==> src/rtl/guess_judge.sv <==
// Number-guessing round judge: latches an LFSR target, scores SW guesses on KEY
// presses, and drives hint/try/timeout status. Round timeout enabled by GUESS_TIMEOUT_EN.
module guess_judge #(
  parameter int unsigned WIDTH         = 7,
  parameter int unsigned MAX_TRIES     = 7,
  parameter int unsigned TIMEOUT_TICKS = 30
) (
  input  logic             clk,
  input  logic             rst,
  input  logic             slow_clk,
  input  logic [WIDTH-1:0] rand_num,
  input  logic [WIDTH-1:0] guess,
  input  logic             submit,
  input  logic             start,
  output logic             hint_hi,
  output logic             hint_lo,
  output logic             win,
  output logic             lose,
  output logic [3:0]       tries,
  output logic [7:0]       time_left,
  output logic             playing
);

  typedef enum logic [1:0] {
    S_IDLE,
    S_PLAY,
    S_WIN,
    S_LOSE
  } state_e;

  localparam logic [3:0] MaxTries     = 4'(MAX_TRIES);
  localparam logic [7:0] TimeoutTicks = 8'(TIMEOUT_TICKS);

  state_e           state_q, state_d;
  logic [WIDTH-1:0] target_q, target_d;
  logic [3:0]       tries_q, tries_d;
  logic [7:0]       time_left_q, time_left_d;
  logic             hint_hi_q, hint_hi_d;
  logic             hint_lo_q, hint_lo_d;
  logic             win_q, win_d;
  logic             lose_q, lose_d;
  logic             playing_q, playing_d;

  logic             submit_prev_q, start_prev_q;
  logic             submit_ev, start_ev;
  logic             won, lost;
  logic [3:0]       tries_inc;

  assign submit_ev = submit & ~submit_prev_q;
  assign start_ev  = start & ~start_prev_q;
  assign tries_inc = (tries_q == 4'hF) ? tries_q : tries_q + 4'd1;

`ifdef GUESS_TIMEOUT_EN
  logic slow_prev_q;
  logic tick_ev;

  assign tick_ev = slow_clk & ~slow_prev_q;

  always_ff @(posedge clk) begin
    if (rst) slow_prev_q <= 1'b1;
    else     slow_prev_q <= slow_clk;
  end
`else
  logic unused_slow_clk;
  assign unused_slow_clk = slow_clk;
`endif

  always_comb begin
    state_d     = state_q;
    target_d    = target_q;
    tries_d     = tries_q;
    time_left_d = time_left_q;
    hint_hi_d   = hint_hi_q;
    hint_lo_d   = hint_lo_q;
    win_d       = win_q;
    lose_d      = lose_q;
    playing_d   = playing_q;
    won         = 1'b0;
    lost        = 1'b0;

    case (state_q)
      S_PLAY: begin
        if (submit_ev) begin
          tries_d = tries_inc;
          if (guess == target_q) begin
            won = 1'b1;
          end else begin
            hint_hi_d = (guess > target_q);
            hint_lo_d = (guess < target_q);
            if (tries_inc == MaxTries) lost = 1'b1;
          end
        end
`ifdef GUESS_TIMEOUT_EN
        // A correct guess takes priority: the coincident tick is discarded.
        if (tick_ev && !won) begin
          if (time_left_q != 8'd0) time_left_d = time_left_q - 8'd1;
          if (time_left_q == 8'd1) lost = 1'b1;
        end
`endif
        if (won) begin
          state_d   = S_WIN;
          win_d     = 1'b1;
          hint_hi_d = 1'b0;
          hint_lo_d = 1'b0;
          playing_d = 1'b0;
        end else if (lost) begin
          state_d   = S_LOSE;
          lose_d    = 1'b1;
          playing_d = 1'b0;
        end
`ifndef GUESS_TIMEOUT_EN
        if (won || lost) time_left_d = '0;
`endif
      end
      default: begin
        if (start_ev) begin
          state_d     = S_PLAY;
          target_d    = rand_num;
          tries_d     = '0;
          time_left_d = TimeoutTicks;
          hint_hi_d   = 1'b0;
          hint_lo_d   = 1'b0;
          win_d       = 1'b0;
          lose_d      = 1'b0;
          playing_d   = 1'b1;
        end
      end
    endcase
  end

  always_ff @(posedge clk) begin
    if (rst) begin
      state_q       <= S_IDLE;
      target_q      <= '0;
      tries_q       <= '0;
      time_left_q   <= '0;
      hint_hi_q     <= 1'b0;
      hint_lo_q     <= 1'b0;
      win_q         <= 1'b0;
      lose_q        <= 1'b0;
      playing_q     <= 1'b0;
      submit_prev_q <= 1'b1;
      start_prev_q  <= 1'b1;
    end else begin
      state_q       <= state_d;
      target_q      <= target_d;
      tries_q       <= tries_d;
      time_left_q   <= time_left_d;
      hint_hi_q     <= hint_hi_d;
      hint_lo_q     <= hint_lo_d;
      win_q         <= win_d;
      lose_q        <= lose_d;
      playing_q     <= playing_d;
      submit_prev_q <= submit;
      start_prev_q  <= start;
    end
  end

  assign hint_hi   = hint_hi_q;
  assign hint_lo   = hint_lo_q;
  assign win       = win_q;
  assign lose      = lose_q;
  assign tries     = tries_q;
  assign time_left = time_left_q;
  assign playing   = playing_q;

endmodule

==> config.mk <==
export PLATFORM = ihp-sg13g2
export DESIGN_NAME = guess_judge
export DESIGN_NICKNAME = d
export VERILOG_FILES = /design/src/rtl/guess_judge.sv
export SDC_FILE = /design/constraint.sdc
export NUM_CORES = 1
export LEC_CHECK = 0
export ABC_AREA = 1
export BUFFER_PORTS_ARGS = -buffer_cell sg13g2_buf_1
export CAP_MARGIN = 20
export CORE_AREA = 18 18 83 86
export CTS_BUF_LIST = sg13g2_buf_4 sg13g2_buf_8
export CTS_CLUSTER_DIAMETER = 200
export CTS_CLUSTER_SIZE = 4
export DETAILED_ROUTE_END_ITERATION = 16
export DIE_AREA = 0 0 101 104
export HOLD_SLACK_MARGIN = 0.02
export MAX_ROUTING_LAYER = Metal4
export PLACE_DENSITY_LB_ADDON = 0.2
export SYNTH_ARGS = -nofsm -noshare
export SYNTH_HDL_FRONTEND = slang
export SYNTH_SLANG_ARGS = --single-unit
==> constraint.sdc <==
create_clock -name clk -period 1.4 [get_ports clk]
set_clock_uncertainty 0.05 [all_clocks]
set_input_delay 0.07 -clock clk [delete_from_list [all_inputs] [get_ports clk]]
set_output_delay 0.07 -clock clk [all_outputs]
set_load 0.03 [all_outputs]
### Word level (Yosys, flattened, before mapping)

Index checks and enable logic that the tools add are counted.

* memories kept: 0
* register bits after elaboration: 28
* output and inout bits: 17
* memory bits (read-only): 0
* bits in writable memories: 0
* bits in latches: 0

* add/subtract/negate cells: 1
* order comparisons: 2
* reductions and logical operators: 9
* bitwise operators: 5
* eq/ne operators: 12
* multiply operators: 0
* shifts and indexed selects: 0
* div/mod/pow operators: 0
* multiplexer cells: 36

Operators with widths (count)
* 2-to-1 mux 1 bit: 25
* 2-to-1 mux 8 bit: 3
* 2-to-1 mux 4 bit: 4
* AND reduction 2 bit: 5
* != test 3 x 2 -> 1 bit (second input constant): 3
* 2-to-1 mux 2 bit: 4
* != test 2 bit (second input constant): 4
* == test 7 bit: 1
* > comparator 7 bit: 1
* < comparator 7 bit: 1
* AND reduction 3 bit: 2
* adder 4 x 1 -> 4 bit (second input constant): 1
* == test 4 x 3 -> 1 bit (second input constant): 1
* == test 4 bit (second input constant): 1
* NOT 1 bit: 3
* bitwise AND 1 bit: 2
* == test 2 x 1 -> 1 bit (second input constant): 1
* != test 2 x 1 -> 1 bit (second input constant): 1
* nonzero test 2 bit: 1
* logical OR 1 bit: 1

### Longest topological paths before layout

Gate-level depths: netlist of the first run.

* word-level depth: 10
* depth in mapped cells: 11
* depth with buffers taken out: 11

### Worst setup path before layout of the first run

Ideal clock, no wire load.

* path type: register to register
* from: register tries_q[2], in the netlist tries[2]
* to: register state_q[0]
* arrival time: 0.838 ns
* setup slack: 0.387 ns
* stages on the path, launching flop included: 9
* setup time: 0.125 ns
* required time: 1.225 ns
* cell sequence: dfrbpq_1 -> nand2_1 -> nand2_1 -> o21ai_1 -> nor2b_1 -> nand3_1 -> nand2_2 -> nor2_1 -> nor3_2

* word-level cells in the longest chain between the ends: 9

Ends and longest elaborated chain
* from (decl): RTL line 36 `logic [3:0] tries_q, tries_d;`
* from (signal assigned): RTL line 147 `tries_q <= tries_d;`
* adder 4 x 1 -> 4 bit / == test 4 bit (equally long branches): RTL line 51 `assign tries_inc = (tries_q == 4'hF) ? tries_q : tries_q + 4'd1;`
* 2-to-1 mux 4 bit (*): RTL line 51
* == test 4 x 3 -> 1 bit (*): RTL line 90 `if (tries_inc == MaxTries) lost = 1'b1;`
* 2-to-1 mux 1 bit (*): RTL line 90
* 2-to-1 mux 1 bit (*): RTL line 85 `if (guess == target_q) begin`
* 2-to-1 mux 1 bit (*): RTL line 83 `if (submit_ev) begin`
* 2-to-1 mux 1 bit (*): RTL line 81 `case (state_q)`
* != test 3 x 2 -> 1 bit (no line) (*)
* AND reduction 2 bit (no line) (*)
* to (signal assigned): RTL line 145 `state_q <= state_d;`
* to (decl): RTL line 34 `state_e state_q, state_d;`

Mark *: on every way between the ends. The rest lies on a longest branch, timed or not. The select of a mux whose other input is x is not followed.
A chain may end at the register's enable or synchronous reset.

### Worst setup path after layout of the first run

* from: input port submit
* to: register state_q[1]

* word-level cells in the longest chain between the ends: 5

Ends and longest elaborated chain
* from (decl): RTL line 13 `input logic submit,`
* bitwise AND 1 bit (*): RTL line 49 `assign submit_ev = submit & ~submit_prev_q;`
* 2-to-1 mux 1 bit: RTL line 83
* 2-to-1 mux 1 bit: RTL line 81
* != test 3 x 2 -> 1 bit (no line) / 2-to-1 mux 2 bit (equally long branches)
* AND reduction 2 bit (no line) / 2-to-1 mux 2 bit (equally long branches)

Marked as above.

==> impl_metrics.json, run 1 <==
{
  "outcome": "finished clean",
  "timing.max_cap.violations": 0,
  "dp_hpwl_um": 2920,
  "yosysWarnings": 1,
  "hold_class": "input port to flip-flop",
  "cp_slowest_cell": "dlygate4sd3_1",
  "arrival_ns": 1.17,
  "viasPerCell": 4.85,
  "initial_core_util": 0.494,
  "busiest_layer": "Metal2",
  "path_buf_inv": 3,
  "avgSynthCellArea_um2": 14.1,
  "grt_pass1_vias": 1005,
  "cts-htree-levels": 2,
  "p_leak_nw": 109,
  "clkTransAtPathRegs_ns": 0.04,
  "synth_top_area_frac": 0.480,
  "place.gp.congestion": 0.643,
  "areaGrowthSynthToFinish_pct": 22.0,
  "final_cell_mix": "buf_1, dfrbpq_1, tiehi",
  "hold_viol_final": 0,
  "yosys.area.top_type": "dfrbpq_1",
  "ant_nets": 0,
  "die_w_um": 101,
  "fmax_mhz": 860,
  "grt_use_metal3": 0.0828,
  "stdcell_count": 198,
  "fin_area_um2": 2490,
  "drt_first_iter_violations": 57,
  "yosys-top-cells-area": "dfrbpq_1, a21oi_1, nand2_1",
  "grt_pass1_wl_um": 5860,
  "drc": 0,
  "crit_top_cell": "nand2_2",
  "grt_use_total": 0.0723,
  "cts_sinks": 20,
  "syn_inst": 145,
  "worst-endpoint-required_ns": 1.41,
  "end_kind": "flip-flop",
  "cts_root_buffer": "buf_4",
  "vdd_ir_drop_max_mv": 3.35,
  "diodes": 0,
  "num_tap_cells": 0,
  "fin_crit_sh": 0.830,
  "coreArea_um2": 4130,
  "row_count": 17,
  "grtUsagemetal4": 0,
  "netlist_area_um2": 2040,
  "cts_tree": "built",
  "setup_violations": 0,
  "ys_seq_area_frac": 0.480,
  "detail_route.wl_per_cell_um": 17.8,
  "placed_area_um2": 2370,
  "clock_latency_ns": 0.19,
  "dp.cells": 190,
  "worst_pin_slew_ns": 0.215,
  "period_needed_ns": 1.16,
  "ys_seq_elements": 20,
  "routed_wl_um": 3520,
  "dr.pass1.iters": 4,
  "dieArea_um2": 10500,
  "drv_fanout": 0,
  "setup_tns_ns": 0,
  "grt-ovfl-total": 0,
  "rsz0062_at_grt": "no",
  "max_stage_delay_ns": 0.35,
  "cp_top_family": "simple AND/OR/NAND/NOR gates",
  "drive_gt1_frac": 0.106,
  "fin_util": 0.602,
  "max_slew_margin": 0.914,
  "dp_worst_setup_slack_ns": 0.274,
  "clockBufferDepth": 2,
  "cts_buffers": 5,
  "vias": 960,
  "worst_slack_ns": 0.238,
  "die_h_um": 104,
  "antenna_found_initial": 0,
  "grtUsagemetal2": 0.130,
  "cts_resized": 0,
  "power_density_nw_per_um2": 472,
  "yosys.cell_types.count": 25,
  "drv_slew": 0,
  "crit_chain": "dlygate4sd3_1 -> buf_1 -> nand2b_1 -> nor2_1 -> nor2_2 -> inv_4 -> nand2_2 -> nand2_2 -> nand2_2 -> a21oi_2",
  "io_buffers": 30,
  "ios": 36,
  "critPathKind": "input port to flip-flop",
  "setup.worst_path.start_class": "input port",
  "grt_max_degree": 9,
  "finalNetCount": 219,
  "layout_commonest_cell": "buf_1",
  "cp_max_fo": 6
}
==> repair_timing <==
| action | in CTS | in global routing |
|---|---|---|
| hold buffers | 3 | 0 |
| hold endpoints to repair | 3 | 0 |
| setup buffers | 0 | 0 |
==> where the power goes <==
group,internal [mW],switching [mW]
logic,0.0437,0.0733
clock network,0.131,0.126
registers,0.793,0.00851
total,0.968,0.208
==> worst register-to-register path: cells and delay by family (launching register included) <==
family                    cells  stage delay, ns
DFF                           1            0.20
and+or+nand+nor               7            0.62
AOI/OAI and AO/OA             1            0.05
xor gates and xnor gates      1            0.11
==> per-stage QoR <==
step                hold WS, ns  total power [mW]
floorplan                0.0699             0.893
finish                   0.0273              1.18
CTS                      0.0230              1.19
detailed placement        0.190             0.922
global route             0.0252              1.23
global placement          0.180             0.919
==> cell type report <==
type / count / area, µm²
fill: 244 / 1640
sequential: 20 / 980
multi-input combinational: 91 / 833
timing repair buffer: 36 / 296
tie: 24 / 174
inverter: 22 / 134
clock buffer: 5 / 72.6
==> worst paths after layout <==
kind	startpoint	to	slack, ns	cells after the start
max	submit	state_q[1]	0.24	10
min	start	start_prev_q	0.03	3
max reg2reg	target_q[5]	state_q[1]	0.26	9
min reg2reg	target_q[3]	target_q[3]	0.25	2
==> synth_stat cells <==
cell type	instances
tiehi	1
buf_4	1
nor4_1	1
nor2b_2	1
dfrbpq_1	20
inv_1	18
a21o_1	1
nand2_2	4
nand3_1	8
inv_4	2
xnor2_1	2
buf_1	9
nor3_1	1
nor2_1	8
nor3_2	2
nand2_1	19
nor2_2	2
nand2b_1	5
a21oi_2	1
o21ai_1	15
nor2b_1	3
inv_2	2
a21oi_1	17
nand2b_2	1
tielo	1
==> per-layer routing <==
metal	wire, µm	part of all wire
Metal5	0	0
Metal4	60	0.017
Metal3	1500	0.42
Metal2	1970	0.56
==> flip-flops by register name, summed over array words and instances, names as in the netlist <==
register / cells
hint_lo: 1
win: 1
tries: 4
lose: 1
state_q: 2
target_q: 7
time_left: 1
start_prev_q: 1
hint_hi: 1
submit_prev_q: 1
==> logic make-up after synthesis <==
group,after synthesis,synth area share
XOR/XNOR,2,0.0142
other,2,0.00711
AO/OA/AOI/OAI,34,0.156
AND/OR/NAND/NOR,55,0.238
flip-flops,20,0.480
buffers and inverters,32,0.105
Power figures use the tool's default switching activity.
==> inputs of run 2 (changes only) <==
- clock period: 1.4 -> 1.2 ns (I/O delays scaled with it)
==> impl_metrics.json, run 2 (synthesis results as in run 1) <==
{
  "ant_nets": 0,
  "die_h_um": 104,
  "hold_class": "input port to flip-flop",
  "outcome": "finished clean",
  "viasPerCell": 4.94,
  "ios": 36,
  "fmax_mhz": 883,
  "cp_max_fo": 4,
  "antenna_found_initial": 0,
  "period_needed_ns": 1.13,
  "metal4_length_um": 108,
  "dp_hpwl_um": 3080,
  "drv_fanout": 0,
  "rrSetupSlack_ns": 0.07,
  "vias": 1012,
  "worst_pin_slew_ns": 0.189,
  "io_buffers": 30,
  "cts_sinks": 20,
  "clkTransAtPathRegs_ns": 0.04,
  "wl_metal3_um": 1520,
  "grt_pass1_wl_um": 6310,
  "setup_tns_ns": 0,
  "row_count": 17,
  "drc": 0,
  "routedLengthmetal2_um": 2320,
  "worst-endpoint-required_ns": 1.22,
  "detail_route.wl_per_cell_um": 19.2,
  "max_slew_margin": 0.925,
  "final_cell_mix": "buf_1, dfrbpq_1, tiehi",
  "p_leak_nw": 105,
  "drt_first_iter_violations": 49,
  "timing.max_cap.violations": 0,
  "fin_util": 0.625,
  "arrival_ns": 1.15,
  "place.gp.congestion": 0.657,
  "coreArea_um2": 4130,
  "routed_wl_um": 3950,
  "power_density_nw_per_um2": 536,
  "top_register": "target_q",
  "critPathKind": "flip-flop to flip-flop",
  "setup_violations": 0,
  "grt_use_total": 0.0772,
  "die_w_um": 101,
  "cts_buffers": 5,
  "grt-ovfl-total": 0,
  "areaGrowthSynthToFinish_pct": 26.6,
  "layout_commonest_cell": "buf_1",
  "diodes": 0,
  "end_kind": "flip-flop",
  "finalNetCount": 226,
  "clockBufferDepth": 2,
  "dieArea_um2": 10500,
  "clock_latency_ns": 0.19,
  "dr.pass1.iters": 4,
  "setup.worst_path.start_class": "flip-flop",
  "fin_crit_sh": 0.943,
  "initial_core_util": 0.494,
  "largest_register_ffs": 7,
  "cts-htree-levels": 2,
  "vdd_ir_drop_max_mv": 4.17,
  "drv_slew": 0,
  "num_tap_cells": 0,
  "drive_gt1_frac": 0.127,
  "cts_tree": "built",
  "grt_max_degree": 9,
  "cts_root_buffer": "buf_4",
  "hold_viol_final": 0,
  "grt_pass1_vias": 1042
}
run 2: routing by layer:
layer	GRT usage	part of all wire	vias to the layer above
Metal1	-	-	566
Metal2	0.150	0.59	422
Metal3	0.0801	0.38	24
Metal5	-	0	-
Metal4	0	0.027	0
run 2: final cells by class:
class | count | area [µm²]
clock buffers | 5 | 72.6
inverters | 22 | 136
tie cells | 24 | 174
repair buffers | 43 | 367
flip-flops and latches | 20 | 980
fillers | 237 | 1550
multi-input cells | 91 | 855
run 2: worst max-delay path, stage by stage, from the launching register on:
cell and delay, ns:
dfrbpq_1 0.20, xnor2_1 0.10, nand3_1 0.14, nor2b_2 0.11
nand2_2 0.09, nand3_1 0.06, buf_2 0.09, nand2_2 0.06
nor2_1 0.08, nor3_2 0.04
run 2: repair_timing:
action	in CTS	in global routing
setup buffers	0	3
resized for setup	0	4
hold buffers	5	0
endpoints found under the setup margin	0	4
endpoints found under the hold margin	5	0
run 2: where the power goes:
part / switching [mW] / internal (mW) / total, mW
clock: 0.148 / 0.153 / 0.301
combinational: 0.0914 / 0.0571 / 0.149
sequential: 0.00984 / 0.925 / 0.935
run 2: metrics by stage:
stage / setup WS [ns] / cells / hold WS [ns] / total power [mW] / cell area, µm²
6_report: 0.0680 / 205 / 0.0233 / 1.38 / 2580
4_1_cts: 0.0342 / 202 / 0.0214 / 1.38 / 2540
3_5_place_dp: 0.0564 / 192 / 0.188 / 1.08 / 2380
3_3_place_gp: 0.0999 / 192 / 0.170 / 1.07 / 2380
5_1_grt: -0.0193 / 205 / 0.0244 / 1.44 / 2580
2_1_floorplan: 0.187 / 167 / 0.0599 / 1.04 / 2200
run 2: final timing paths:
| check | cells past startpoint | end | startpoint |
|---|---|---|---|
| worst min register to register | 2 | target_q[4] | target_q[4] |
| worst max-delay path | 9 | state_q[0] | target_q[5] |
| worst min-delay path | 3 | target_q[6] | rand_num[6] |
| worst max register to register | 9 | state_q[0] | target_q[5] |
